**src/rtl/ternary_matvec_stream.sv**
```systemverilog
// Streaming ternary-weight matrix-vector engine: accumulates COMPUTE_SLICES dot products per vector,
// then scales, saturates and double-buffers the results so one vector drains while the next accumulates.
module ternary_matvec_stream #(
   parameter int COMPUTE_SLICES = 4,
   parameter int VECTOR_LEN     = 16,
   parameter int IN_WIDTH       = 8,
   parameter int OUT_WIDTH      = 8,
   parameter int SHIFT          = 0
) (
   input  logic                                i_clk,
   input  logic                                i_rst,
   input  logic                                i_clear,
   input  logic                                i_in_valid,
   output logic                                o_in_ready,
   input  logic signed [IN_WIDTH-1:0]          i_in_act,
   input  logic        [2*COMPUTE_SLICES-1:0]  i_in_weights,
   output logic                                o_out_valid,
   input  logic                                i_out_ready,
   output logic signed [OUT_WIDTH-1:0]         o_out_data,
   output logic                                o_out_last
);

   localparam int ACC_WIDTH = IN_WIDTH + $clog2(VECTOR_LEN) + 1;
   localparam int KW        = $clog2(VECTOR_LEN);
   localparam int IW        = (COMPUTE_SLICES > 1) ? $clog2(COMPUTE_SLICES) : 1;
   localparam int CW        = (ACC_WIDTH > OUT_WIDTH) ? ACC_WIDTH : OUT_WIDTH;

   localparam logic [KW-1:0]        LAST_K   = KW'(VECTOR_LEN - 1);
   localparam logic [IW-1:0]        LAST_IDX = IW'(COMPUTE_SLICES - 1);
   localparam logic signed [CW-1:0] SAT_MAX  = CW'((2 ** (OUT_WIDTH - 1)) - 1);
   localparam logic signed [CW-1:0] SAT_MIN  = CW'(-(2 ** (OUT_WIDTH - 1)));

   typedef enum logic {
      S_IDLE  = 1'b0,
      S_DRAIN = 1'b1
   } state_t;

   state_t                       r_state;
   state_t                       w_stateNext;
   logic [KW-1:0]                r_kCnt;
   logic signed [ACC_WIDTH-1:0]  r_acc      [COMPUTE_SLICES];
   logic signed [ACC_WIDTH-1:0]  w_finalSum [COMPUTE_SLICES];
   logic signed [ACC_WIDTH-1:0]  w_shifted  [COMPUTE_SLICES];
   logic signed [CW-1:0]         w_wide     [COMPUTE_SLICES];
   logic signed [OUT_WIDTH-1:0]  w_sat      [COMPUTE_SLICES];
   logic signed [OUT_WIDTH-1:0]  r_outBuf   [COMPUTE_SLICES];
   logic [IW-1:0]                r_outIdx;
   logic signed [OUT_WIDTH-1:0]  r_outData;
   logic                         r_outLast;
   logic signed [ACC_WIDTH-1:0]  w_actExt;
   logic                         w_accept;
   logic                         w_lastBeat;
   logic                         w_outFire;

   // The closing beat of a vector may only enter once the previous result has left or is leaving now.
   assign o_in_ready = !i_rst && !((r_kCnt == LAST_K) && (r_state == S_DRAIN) && !(i_out_ready && r_outLast));
   assign w_accept   = i_in_valid && o_in_ready && !i_clear;
   assign w_lastBeat = w_accept && (r_kCnt == LAST_K);
   assign w_outFire  = (r_state == S_DRAIN) && i_out_ready;
   assign w_actExt   = ACC_WIDTH'(i_in_act);

   assign o_out_valid = (r_state == S_DRAIN);
   assign o_out_data  = r_outData;
   assign o_out_last  = r_outLast;

   // Per-slice sum including the current beat, then scale and clamp to the output range.
   always_comb begin
      for (int j = 0; j < COMPUTE_SLICES; j++) begin
         case (i_in_weights[2*j +: 2])
            2'b01:   w_finalSum[j] = r_acc[j] + w_actExt;
            2'b11:   w_finalSum[j] = r_acc[j] - w_actExt;
            default: w_finalSum[j] = r_acc[j];
         endcase
         w_shifted[j] = w_finalSum[j] >>> SHIFT;
         w_wide[j]    = CW'(w_shifted[j]);
         if (w_wide[j] > SAT_MAX) begin
            w_sat[j] = SAT_MAX[OUT_WIDTH-1:0];
         end else if (w_wide[j] < SAT_MIN) begin
            w_sat[j] = SAT_MIN[OUT_WIDTH-1:0];
         end else begin
            w_sat[j] = w_wide[j][OUT_WIDTH-1:0];
         end
      end
   end

   always_ff @(posedge i_clk or posedge i_rst) begin
      if (i_rst) begin
         r_kCnt <= '0;
         for (int j = 0; j < COMPUTE_SLICES; j++) r_acc[j] <= '0;
      end else if (i_clear) begin
         r_kCnt <= '0;
         for (int j = 0; j < COMPUTE_SLICES; j++) r_acc[j] <= '0;
      end else if (w_accept) begin
         if (w_lastBeat) begin
            r_kCnt <= '0;
            for (int j = 0; j < COMPUTE_SLICES; j++) r_acc[j] <= '0;
         end else begin
            r_kCnt <= r_kCnt + KW'(1);
            for (int j = 0; j < COMPUTE_SLICES; j++) r_acc[j] <= w_finalSum[j];
         end
      end
   end

   // A completing vector reloads the drain even on the edge that retires the previous last slice.
   always_comb begin
      w_stateNext = r_state;
      case (r_state)
         S_IDLE:  if (w_lastBeat) w_stateNext = S_DRAIN;
         S_DRAIN: if (w_outFire && r_outLast && !w_lastBeat) w_stateNext = S_IDLE;
         default: w_stateNext = S_IDLE;
      endcase
   end

   always_ff @(posedge i_clk or posedge i_rst) begin
      if (i_rst) begin
         r_state   <= S_IDLE;
         r_outIdx  <= '0;
         r_outData <= '0;
         r_outLast <= 1'b0;
         for (int j = 0; j < COMPUTE_SLICES; j++) r_outBuf[j] <= '0;
      end else begin
         r_state <= w_stateNext;
         if (w_lastBeat) begin
            for (int j = 0; j < COMPUTE_SLICES; j++) r_outBuf[j] <= w_sat[j];
            r_outIdx  <= '0;
            r_outData <= w_sat[0];
            r_outLast <= (COMPUTE_SLICES == 1);
         end else if (w_outFire) begin
            if (r_outLast) begin
               r_outIdx  <= '0;
               r_outLast <= 1'b0;
            end else begin
               r_outIdx  <= r_outIdx + IW'(1);
               r_outData <= r_outBuf[r_outIdx + IW'(1)];
               r_outLast <= ((r_outIdx + IW'(1)) == LAST_IDX);
            end
         end
      end
   end

endmodule

```
**config.mk**
```make
export PLATFORM = ihp-sg13g2
export DESIGN_NAME = ternary_matvec_stream
export DESIGN_NICKNAME = d
export VERILOG_FILES = /design/src/rtl/ternary_matvec_stream.sv
export SDC_FILE = /design/constraint.sdc
export NUM_CORES = 1
export LEC_CHECK = 0
export BUFFER_PORTS_ARGS = -buffer_cell sg13g2_buf_1
export CORE_ASPECT_RATIO = 0.75
export CORE_MARGIN = 17
export CORE_UTILIZATION = 45
export CTS_BUF_LIST = sg13g2_buf_4 sg13g2_buf_8 sg13g2_buf_16
export DETAILED_ROUTE_END_ITERATION = 10
export PLACE_DENSITY = 0.62
export SLEW_MARGIN = 20
export SYNTH_ARGS = -nofsm -noshare
export SYNTH_HDL_FRONTEND = slang
export SYNTH_SLANG_ARGS = --single-unit
```
**constraint.sdc**
```tcl
create_clock -name i_clk -period 2.5 [get_ports i_clk]
set_input_delay 0.375 -clock i_clk [delete_from_list [all_inputs] [get_ports i_clk]]
set_output_delay 0.375 -clock i_clk [all_outputs]
set_load 0.01 [all_outputs]
```
==> reports/results.txt, run 1 <==
The detailed router used layers up to and including Metal5. The required time at the worst-slack endpoint is 2.67 ns. The count of mapped cells out of synthesis is 1,135, and the number of cells on the worst hold path is 2. Type of the worst setup path: in -> reg. Hold repair after CTS inserted 0 buffers.

The run gives 0.009635 ns as the clock skew after layout. Leaving out fill and tap cells, the most frequent cell in the layout is sg13g2_buf_1. The average instance in the mapped netlist occupies 13.21 sq um.

The cell area after synthesis is 14,990 sq um, and the achievable clock frequency is 408.8 MHz. For the finished layout, the period the worst path requires is 2.446 ns. After detailed routing, the number of vias per cell comes to 6.107. The clock reaches the later pin of the worst-skew pair after 0.30 ns. The number of buffers added on ports was 31; the Metal4 layer wire length in the routed design was 958 microns. The tools report the total of max-cap violations as 0. The class of the worst hold path was reg -> reg. The HPWL after detailed placement is 27.37 mm, and the transition at the pin with the smallest max-transition slack is 0.5533 ns. The area fraction in compound gates after synthesis is 22.48%. Across all setup checks in the final design, the least slack found is 0.05392 ns. Traced cell by cell, the critical path runs through buf_2 -> or4_1 -> buf_4 -> buf_2 -> nor3_2 -> nor2_2 -> xnor2_1 -> buf_2 -> nor2_1 -> o21ai_1 -> buf_2 -> buf_1 -> o21ai_1 -> a21oi_1 -> xnor2_1 -> buf_2 -> a21oi_2 -> buf_4 -> or2_1 -> a22oi_1. 32 I/O pins were placed.

The worst IR drop on VDD was 5.562 mV. After detailed routing, the Metal3 layer carries 16.96 mm of wire. Synthesis produced a netlist with a net count of 1,156.

For this design the static power due to leakage is 991.0 nW. The data arrival time of the critical path was 2.62 ns. The tools report the minimum hold slack as 0.2903 ns.

The worst hold path terminates at r_outBuf[15]$_DFFE_PP0P_. Detailed routing inserted a total of 8,769 vias. The checks that failed: fanout limit.

The flow ran to the end, but the final reports show violations. The tools report the sort of element at the start of the critical path as an input pin. The H-tree generated during clock tree synthesis spans 4 levels. The tools report the final-report hold violation count as 0.

Measured along the y axis, the die boundary spans 192.1 microns. TritonCTS created 17 clock buffers. In this run the critical register-to-register path is captured at r_outBuf[21]$_DFFE_PP0P_. Among all stages on the critical path, the largest delay is contributed by sg13g2_or4_1.

At the placement stage, the worst setup path has a slack of -0.2757 ns. The count of antenna-violating nets left after detailed routing was 0; the summed negative setup slack over all endpoints was 0 ns. The tree is rooted in a sg13g2_buf_8. Multiplexer cells account for 3.377% of the synthesized area.

For the total count of max-transition violations in the final report, the log shows 0. Fraction of layout cells with a size suffix above 1: 8.357%. In this run the standard cell core region covers 32,580 sq um. Cell seen most often among critical-path stages: sg13g2_buf_2. The congestion estimate from routability-driven global placement came to 0.4772. The reg-to-reg startpoint was r_acc[27]$_DFFE_PP0P_. Summing the sequential cell areas from Yosys gives 32.68% of the chip area. Number of nets in the finished design: 1,447. Origin of the worst min-delay path: r_outBuf[15]$_DFFE_PP0P_. After synthesis, the largest family of logic cells by area is simple AND/OR/NAND/NOR gates. The worst slew margin relative to its limit came out at 77.93%. After synthesis the netlist holds a flip-flop and latch count of 100. The tools report the number of fill cells as 1,909. The post-synthesis xor/xnor area fraction works out to 8.425%.

The first global-routing pass estimated 54.58 mm of wire. The run gives 8,676 as the number of global-route vias before repair. In the layout the commonest cells are sg13g2_buf_1 (312), sg13g2_o21ai_1 (140), sg13g2_nand2_1 (133). For this run, the leading register cell type out of synthesis is sg13g2_dfrbpq_1.

Measured along the x axis, the die boundary spans 244.8 microns. Cells fill 55.48% of the core in the end. The post-detailed-route DRC marker count is 0.

STA classifies the critical path endpoint as a register. Entering global routing, the biggest net connects 17 pins. The initial antenna violation count came out at 0. The run gives 5 as the first-pass iteration count of the detailed router. Counting along the longest clock path gives a buffer depth of 2. The clock net in this run drives a total of 100 sinks. The tools report the floorplan die area as 47,010 sq um. The wire length per cell after detailed routing works out to 24.02 microns. The flop-to-flop setup slack was 0.10 ns. The post-detailed-routing wire length is 34.50 mm, and the clock-pin transition on the worst setup and hold timing paths is 0.03 ns. TritonCTS built the clock tree. The remaining global-route overflow was 0; the post-route Metal2 wirelength was 16.37 mm. Setup repair after global routing could not meet its margin everywhere.

After floorplanning, the core was divided into 41 placement rows. Setup violations remaining at the end of the flow were counted as 0. Dividing the final minimum period by the clock period gives 97.84%. Once the floorplan was initialized, standard cells occupied 46.01% of the core.

The longest individual stage delay on the worst path is 0.22 ns, and the simple-gate area share of the yosys netlist is 25.12%. The run gives 0 as the number of antenna cells inserted. The power density over cell area came out at 280.3 nW/um^2. After the first detailed-routing iteration, the DRC count stood at 443.

Counting cells, the worst reg-to-reg path comes to 17. The layout overhead on the synthesized area came out at 20.59%. The number of different library cells used by synthesis comes to 34.

The tools report the Yosys warning count as 1. The flow inserted 0 tap cells. The largest fanout of any net on the critical path is 7. The max-fanout violation count is 1, and the aggregate global-route resource usage is 9.808%.
[worst max-delay path, delay by kind of cell]
kind | cells | cell delay, ns
compound gates | 5 | 0.50
xor+xnor | 2 | 0.29
buf+inv | 8 | 0.87
simple gates | 5 | 0.57
[area by class of cell]
class / count / area (sq um) / area share [%]
clock inverters: 12 / 65.32 / 0.3613
clock buffers: 17 / 749.3 / 4.145
inverters: 60 / 330.2 / 1.827
flip-flops and latches: 100 / 4903 / 27.12
multi-input cells: 871 / 9034 / 49.97
repair buffers: 376 / 2996 / 16.57
[per-stage QoR]
stage,total power [mW],area [sq um],instances
floorplan,3.165,14990,1135
global placement,3.519,16810,1376
detailed placement,3.532,16810,1376
CTS,5.058,17630,1405
global route,5.295,18080,1436
finish,5.067,18080,1436
[what timing repair did]
action / 4_1_cts / 5_1_grt
endpoints found under the setup margin: 0 / 36
gates resized for setup: 0 / 50
setup buffers: 0 / 32
[Yosys cell counts (2+ instances only)]
master	instances	share of area [%]
sg13g2_a21o_1	34	2.9
sg13g2_a21oi_1	94	5.7
sg13g2_a21oi_2	8	0.77
sg13g2_a221oi_1	22	2.1
sg13g2_a22oi_1	35	2.5
sg13g2_and2_1	29	1.8
sg13g2_and3_1	12	1.0
sg13g2_and4_1	4	0.39
sg13g2_buf_1	82	4.0
sg13g2_buf_2	12	0.73
sg13g2_buf_4	9	0.87
sg13g2_dfrbpq_1	100	33
sg13g2_inv_1	59	2.1
sg13g2_mux2_1	9	1.1
sg13g2_mux4_1	9	2.3
sg13g2_nand2_1	133	6.4
sg13g2_nand2b_1	31	1.9
sg13g2_nand3_1	38	2.3
sg13g2_nand3b_1	9	0.76
sg13g2_nand4_1	17	1.2
sg13g2_nor2_1	82	4.0
sg13g2_nor2b_1	7	0.42
sg13g2_nor3_1	32	1.9
sg13g2_nor3_2	2	0.22
sg13g2_nor4_1	9	0.65
sg13g2_o21ai_1	140	8.5
sg13g2_or2_1	15	0.91
sg13g2_or3_1	6	0.51
sg13g2_or4_1	6	0.58
sg13g2_xnor2_1	71	6.9
sg13g2_xor2_1	16	1.5
[worst max path at each step]
stage                           endpoint  cells after the start                   from  slack (ns)
3_5_place_dp    r_outBuf[10]$_DFFE_PP0P_                     19            i_in_act[1]       -0.28
5_1_grt         r_outBuf[16]$_DFFE_PP0P_                     16  r_acc[27]$_DFFE_PP0P_       -0.09
4_1_cts         r_outBuf[10]$_DFFE_PP0P_                     19            i_in_act[1]        0.02
6_report        r_outBuf[21]$_DFFE_PP0P_                     20            i_in_act[0]        0.05
3_3_place_gp     r_outBuf[2]$_DFFE_PP0P_                     17            i_in_act[1]       -0.29
2_1_floorplan  o_out_data[2]$_DFFE_PP0P_                     17            i_in_act[1]        0.08
[layer usage]
layer,GRT usage (%),vias up
Metal5,0.2235,-
Metal4,0.1210,6
Metal3,17.21,177
Metal2,22.10,3995
Metal1,-,4591
[logic make-up (layout without fill, tap and decap cells)]
logic type	Yosys count	in the layout
AO/OA/AOI/OAI	333	333
XOR/XNOR	87	87
buffers and inverters	164	465
flip-flops	100	100
multiplexers	18	18
AND/OR/NAND/NOR	433	433
[power breakdown]
part	total [mW]	switching [mW]	internal, mW
Combinational	1.21	0.628	0.578
Clock	1.50	0.531	0.973
Sequential	2.36	0.0750	2.28
[flip-flops by register name (all words and copies together) (netlist names)]
| register | count |
|---|---|
| r_outBuf | 32 |
| r_acc | 52 |
| r_kCnt | 4 |
| o_out_last | 1 |
| o_out_valid | 1 |
| o_out_data | 8 |
| r_outIdx | 2 |
Note: power is estimated with default switching activity, not from simulation.
==> inputs of run 2 (changes only) <==
- CORE_ASPECT_RATIO: 0.75 -> not set
==> run 2 against run 1 <==
  * The flow still finishes with violations (fanout limit)
  * Non-clock buffer count is 28 lower
  * Register-to-register slack improved by 0.07 ns
  * Clock-buffer cell count unchanged
  * First-iteration DRC count is 16% lower
  * Critical path depth fell by 4
  * Utilization shrank 0.56 points
  * Cell count shrank 1.9%
  * Critical endpoint is now r_outBuf[18]$_DFFE_PP0P_
  * Largest cell class unchanged
==> reports/results.txt, run 2 (same netlist as run 1, synthesis figures left out) <==
The flow ran to the end, but the final reports show violations. The checks that failed: fanout limit. For this design, the CTS-stage hold fixing added 0 buffers.

Once the floorplan was initialized, standard cells occupied 46.38% of the core. In the layout the commonest cells are sg13g2_buf_1 (305), sg13g2_o21ai_1 (140), sg13g2_nand2_1 (132). The worst-case IR drop observed on VDD is 6.919 mV.

Summing all placed instances gives a cell area of 16,690 sq um. The floorplan step defined a core boundary enclosing 32,320 sq um. At the worst endpoint, the required time is 2.67 ns.

The class of the worst hold path was reg -> reg. Depth of the worst register-to-register path: 16. The worst reg2reg path endpoint was r_outBuf[18]$_DFFE_PP0P_.

By startpoint and endpoint, the worst setup path is classified as in -> reg. The total count of max-transition violations in the final report came out at 0. The clock passes through at most 2 buffers. The aggregate global-route resource usage is 9.349%. The first detailed-routing pass ran for 5 iterations. For the number of antenna cells inserted, the log shows 0. Entering global routing, the biggest net connects 17 pins. The total number of vias was 8,644; the post-layout instance count excluding filler cells was 1,408. The detailed router finished its first iteration with 374 violations.

The area growth from synthesis to layout is 18.41%. At the end of the flow, the number of nets in the layout was 1,419. The number of placed instances with taps included is 1,359, and the post-route Metal2 wirelength is 17.92 mm. The setup check on the worst reg-to-reg path leaves a slack of 0.17 ns. The final-report hold violation count is 0.

The clock-pin transition on the worst setup and hold timing paths was 0.03 ns. In the routed design, unresolved DRC markers number 0. The transition at the pin with the smallest max-transition slack is 0.3568 ns.

Across the routed clock network, the largest skew measured is 0.02090 ns. In the finished design, the share of the clock period the worst path needs comes to 98.05%. The worst slew margin relative to its limit came out at 85.77%.

The wire length per cell after detailed routing came out at 23.77 microns. Root buffer selected by CTS: sg13g2_buf_8. For the number of global-route vias before repair, the log shows 8,409.

The total overflow left after global routing is 0. The register with the most flip-flops in the layout has 52 of them. The nature of the critical path endpoint was a register.

The master of the slowest instance on the critical path is sg13g2_or4_1. Dividing total power by cell area gives a power density of 281.7 nW/um^2. Measured along the x axis, the die boundary spans 216.5 microns. The reg-to-reg startpoint is r_acc[26]$_DFFE_PP0P_. TritonCTS built the clock tree. For this design, the sink count on the clock tree is 100. The largest fanout of any net on the critical path works out to 7. In this run the vertical extent of the chip is 216.5 microns.

The floorplan has 47 rows. Wire segments on Metal3 add up to 14.33 mm in the final route. The initial antenna violation count was 0; the longest individual stage delay on the worst path was 0.28 ns. The tap cell count is 0, and the final total power is 5.001 mW.

At the later pin of the worst-skew pair, clock insertion delay measures 0.31 ns. During placement, the flow inserted port buffers numbering 31. End point of the critical path: r_outBuf[18]$_DFFE_PP0P_.

The clock period could shrink to 2.451 ns. In the detailed route, the total length drawn on Metal4 is 1.183 mm. After detailed routing, the number of vias per cell comes to 6.139. The die covers 46,880 sq um. The first global-routing pass estimated 52.84 mm of wire.

The H-tree was split into 4 levels. The max-fanout violation count is 1. Cells with a size suffix above 1 make up 6.250% of the layout. Final count of negative-setup-slack endpoints: 0. The library cell used most frequently in the layout, excluding fill and tap cells, is sg13g2_buf_1. Summed over all layers, the routed wires come to 33.47 mm. The data arrival time of the critical path was 2.62 ns; the final design area excluding fillers was 17,750 sq um. Once detail routing completed, the nets flagged for antenna violations numbered 0. The tools report the sort of element at the start of the critical path as an input pin. In this run the worst setup path begins at i_in_act[1]. In this run the static leakage power is 998.4 nW. The HPWL after detailed placement is 26.59 mm. Ranked by flip-flop count, first place goes to r_acc. The signal on the critical path passes through buf_1 -> or4_1 -> buf_2 -> and4_1 -> or4_1 -> nor2_1 -> a21oi_2 -> buf_1 -> a221oi_1 -> or2_1 -> a21o_1 -> nand3_1 -> a221oi_1 -> a21oi_2 -> or2_1 -> a22oi_1.

Timing would allow up to 408.0 MHz. At the end of routability-driven placement, the weighted congestion stood at 0.4717. For this design the top-level I/O count stands at 32. Prior to clock tree synthesis, the placed netlist has a worst setup slack of -0.2174 ns. The run gives 0 as the total of max-cap violations.

The tools report the number of buffers inserted during clock tree synthesis as 17. Setup slack closes at 0.04886 ns.
==> run 2: cell types whose count changed in the layout (fill, tap and decap cells not counted), sizes merged <==
cell  change
buf      -28
==> run 2: how the worst min path moves through the flow <==
stage	to	cells after the start	startpoint	slack, ns
finish	r_outBuf[23]$_DFFE_PP0P_	2	r_outBuf[23]$_DFFE_PP0P_	0.29
global route	o_out_valid$_DFF_PP0_	3	i_out_ready	0.30
CTS	r_outBuf[23]$_DFFE_PP0P_	2	r_outBuf[23]$_DFFE_PP0P_	0.29
detailed placement	r_outBuf[23]$_DFFE_PP0P_	2	r_outBuf[23]$_DFFE_PP0P_	0.28
global placement	r_outBuf[15]$_DFFE_PP0P_	2	r_outBuf[15]$_DFFE_PP0P_	0.28
floorplan	r_outBuf[23]$_DFFE_PP0P_	2	r_outBuf[23]$_DFFE_PP0P_	0.26
==> run 2: critical path, delay by kind of cell <==
| family | cells | cell delay (ns) |
|---|---|---|
| AOI/OAI and AO/OA | 6 | 0.83 |
| buffers and inverters | 3 | 0.29 |
| and+or+nand+nor | 7 | 1.11 |
==> run 2: cell type report <==
type	count	area (sq um)
fill	1885	14570
multi-input combinational	871	8970
clock buffer	17	749.3
timing repair buffer	348	2732
sequential	100	4903
clock inverter	12	65.32
inverter	60	330.2
==> run 2: stage by stage <==
stage	TNS, ns	utilization (%)	hold slack, ns
finish	0	54.92	0.2879
global route	-0.3624	54.92	0.3030
CTS	0	54.17	0.2890
detailed placement	-5.977	51.65	0.2807
global placement	-4.999	51.65	0.2753
floorplan	0	-	0.2623
==> run 2: metal layers <==
metal | GRT usage, % | part of all wire [%]
Metal2 | 24.08 | 54
Metal3 | 14.41 | 43
Metal4 | 0 | 3.5
Metal5 | 0 | 0.11
==> run 2: where the power goes <==
part / internal, mW / switching, mW
registers: 2.28 / 0.0738
clock network: 0.974 / 0.506
logic: 0.555 / 0.610
total: 3.81 / 1.19
==> run 2: timing repair <==
action,CTS,global route
resized for setup,0,23
endpoints found under the setup margin,0,36
setup buffers,0,20
hold endpoints to repair,0,0
==> inputs of run 3 (changes only) <==
- HOLD_SLACK_MARGIN: not set -> 0.12
- SETUP_SLACK_MARGIN: not set -> 0.4
==> run 3 against run 2 <==
  * The run still ends with fanout limit unresolved
  * Clock-buffer cell count is the same
  * Worst setup slack gained 0.066 ns
  * Global-route usage rose by 0.52 points
  * Hold slack about the same
  * Clock power about the same
  * Combinational power up 10%
  * Non-clock buffer count rose by 65
  * Power increased by 2.7%
  * Cell count is 4.6% higher
  * Flip-flop and latch count unchanged
  * Largest power group unchanged
  * Highest routed layer unchanged
==> reports/results.txt, run 3 (same netlist as run 1, synthesis figures left out) <==
The final-report hold violation count is 0, and the first-iteration detailed-routing DRC count is 554. In this run the count of I/O pins placed on the die edge is 32. The clock tree synthesis step divided the H-tree into 4 levels.

Summing over every cut layer, the via total after detailed routing is 8,978. The aggregate global-route resource usage is 9.868%. After detailed routing, the Metal4 layer carries 1.534 mm of wire. The critical path goes through buf_16 -> or4_1 -> buf_8 -> buf_16 -> buf_8 -> nor4_2 -> o21ai_1 -> a221oi_1 -> buf_2 -> a221oi_1 -> buf_1 -> nor3_2 -> a22oi_1 -> xor2_1 -> and2_1 -> a221oi_1 -> buf_4 -> a21oi_2 -> o21ai_1. The number of buffers and inverters on the critical path was 7; the final count of negative-setup-slack endpoints was 0.

The tree is rooted in a sg13g2_buf_8. After layout, the worst path uses 95.40% of the clock period. Longest individual stage delay on the worst path: 0.26 ns. The floorplan step set the die height to 216.5 microns. The worst setup path is captured at a register. The run gives 0.4769 as the global placer's final weighted congestion. The logs give 24.9% for the portion of total power attributed to combinational logic and 0 for the post-detailed-route DRC marker count.

The flow ran to the end, but the final reports show violations. The floorplan has 47 rows. On the final layout, the worst clock skew is 0.01012 ns. Power density over cell area: 268.4 nW/um^2. The initial antenna violation count was 0. The fraction of layout cells with a size suffix above 1 is 13.78%, and the flop-to-flop setup slack is 0.21 ns. Number of buffers inserted during clock tree synthesis: 17. The largest register by flop count is r_acc.

The internal portion of the total power is 3.892 mW. After detailed routing, the average wire length per cell comes to 24.02 microns. The sequential group share of total power is 45.9%, and the transition at the pin with the smallest max-transition slack is 0.5351 ns. Relative to the synthesized area, the layout overhead comes to 27.72%. No sink is reached through more buffers than the 2 on the longest clock path. The proportion of total power due to net switching works out to 24.23%. The cell family contributing the most delay on the critical path is compound AO/OA/AOI/OAI gates.

Clock tree synthesis found a total of 100 sinks. 0 antenna diodes ended up in the layout. The switching power of the nets was 1.245 mW; the insertion delay to the later sink of the worst-skew pair was 0.31 ns.

The final reports fail on fanout limit. The clock network accounts for 29.1% of the total power. TritonCTS built the clock tree. Summed over all nets, the half-perimeter wirelength after detailed placement is 27.25 mm.

Measured on the finished design, the core utilization comes to 59.24%. The top cell types in the final layout, fill and taps aside, are sg13g2_buf_1 (321), sg13g2_o21ai_1 (140), sg13g2_nand2_1 (127). The class of the worst hold path is reg -> reg. The number of fill cells was 1,801; the number of nets in the finished design was 1,484. The post-detailed-routing wire length was 35.38 mm; the clock-pin transition on the worst setup and hold timing paths was 0.03 ns.

The register with the most flip-flops in the layout has 52 of them. The via density per instance was 6.095; the required time at the worst-slack endpoint was 2.68 ns. The run gives 0 as the tap cell count. Hold timing on the final database bottoms out at a slack of 0.2876 ns. The total count of max-transition violations in the final report was 0; the placeable core region was 32,320 sq um. After detailed routing, the Metal3 layer carries 15.32 mm of wire. Cell seen most often among critical-path stages: sg13g2_a221oi_1. Master of the slowest instance on the critical path: sg13g2_or4_1. The tools report the sort of element at the start of the critical path as an input pin.

Setup repair after global routing could not meet its margin everywhere. Post-layout minimum cycle time: 2.385 ns. The worst setup path is of the in -> reg kind.

The first global-routing pass estimated 55.68 mm of wire. For this run, the top clock speed supported by timing is 419.3 MHz. Port buffering added 31 buffers.

The floorplan die area was 46,880 sq um. Number of placed instances with taps included: 1,359. The first detailed-routing pass took 7 iterations. Headroom to the max-slew limit came out at 78.66%.

Of all nets on the critical path, the largest fanout is 7. The standby leakage power came out at 937.7 nW. The post-route Metal2 wirelength was 18.52 mm.

For the number of global-route vias before repair, the log shows 8,782. The remaining global-route overflow is 0. Horizontal die dimension: 216.5 microns. Entering global routing, the biggest net connects 17 pins. For the data arrival time of the critical path, the log shows 2.56 ns. Across the run, the number of max-cap violations was 0. The max-fanout violation count is 1. The most common library cell in the layout ignoring fill and taps is sg13g2_buf_1. Once detail routing completed, the nets flagged for antenna violations numbered 0. The count of cells in the finished layout, fillers not included, comes to 1,473.

Worst IR drop on VDD: 6.490 mV. Starting utilization of the core area: 46.38%. The run gives 0 ns as the summed negative setup slack over all endpoints.
[run 3: cell count changes in the layout (fill, tap and decap cells not counted), sizes merged]
cell / before / now
buf: 365 / 430
[run 3: final timing paths]
path / start / endpoint / depth (start not counted)
worst max-delay path: i_in_act[0] / r_outBuf[10]$_DFFE_PP0P_ / 19
worst min-delay path: r_outBuf[23]$_DFFE_PP0P_ / r_outBuf[23]$_DFFE_PP0P_ / 2
worst max register to register: r_acc[26]$_DFFE_PP0P_ / r_outBuf[20]$_DFFE_PP0P_ / 17
worst min register to register: r_outBuf[23]$_DFFE_PP0P_ / r_outBuf[23]$_DFFE_PP0P_ / 2
max in group asynchronous: i_rst / r_acc[2]$_DFFE_PP0P_ / 5
min in group asynchronous: i_rst / o_out_valid$_DFF_PP0_ / 2
[run 3: worst register-to-register path: cells and delay by family (launching register included)]
| kind | cells | stage delay (ns) |
|---|---|---|
| AND/OR/NAND/NOR | 5 | 0.72 |
| buffers and inverters | 5 | 0.45 |
| AO/OA/AOI/OAI | 7 | 0.81 |
| flip-flops | 1 | 0.19 |
[run 3: area by class of cell]
type                            instances  area [sq um]  area share (%)
Multi-Input combinational cell        871          9308           48.62
Inverter                               60         333.9           1.744
Timing Repair Buffer                  413          3787           19.78
Clock inverter                         12         65.32          0.3412
Sequential cell                       100          4903           25.61
Clock buffer                           17         749.3           3.914
[run 3: power groups by stage]
stage | combinational (mW) | sequential, mW | clock (mW)
2_1_floorplan | 0.820 | 2.36 | 0
3_3_place_gp | 1.13 | 2.38 | 0
3_5_place_dp | 1.14 | 2.38 | 0
4_1_cts | 1.21 | 2.36 | 1.51
5_1_grt | 1.40 | 2.37 | 1.57
6_report | 1.28 | 2.36 | 1.50
[run 3: through the flow]
step,instance area (sq um),setup slack [ns],power (mW)
6_report,19150,0.1150,5.138
3_3_place_gp,16830,-0.2508,3.509
3_5_place_dp,16830,-0.3090,3.516
2_1_floorplan,15180,0.1381,3.175
5_1_grt,19150,-0.02600,5.343
4_1_cts,18580,0.1879,5.084
[run 3: timing repair]
action                     CTS  global route
pin swaps                   71            59
setup buffers               56            29
gates resized for setup     75            66
hold buffers                 0             0
setup endpoints to repair   50            55
[run 3: metal layers]
layer   part of all wire (%)  up-vias  GRT usage (%)
Metal5                 0.025        -              0
Metal4                   4.3        2         0.2053
Metal3                    43      265          15.16
Metal1                     -     4672              -
Metal2                    52     4039          25.27
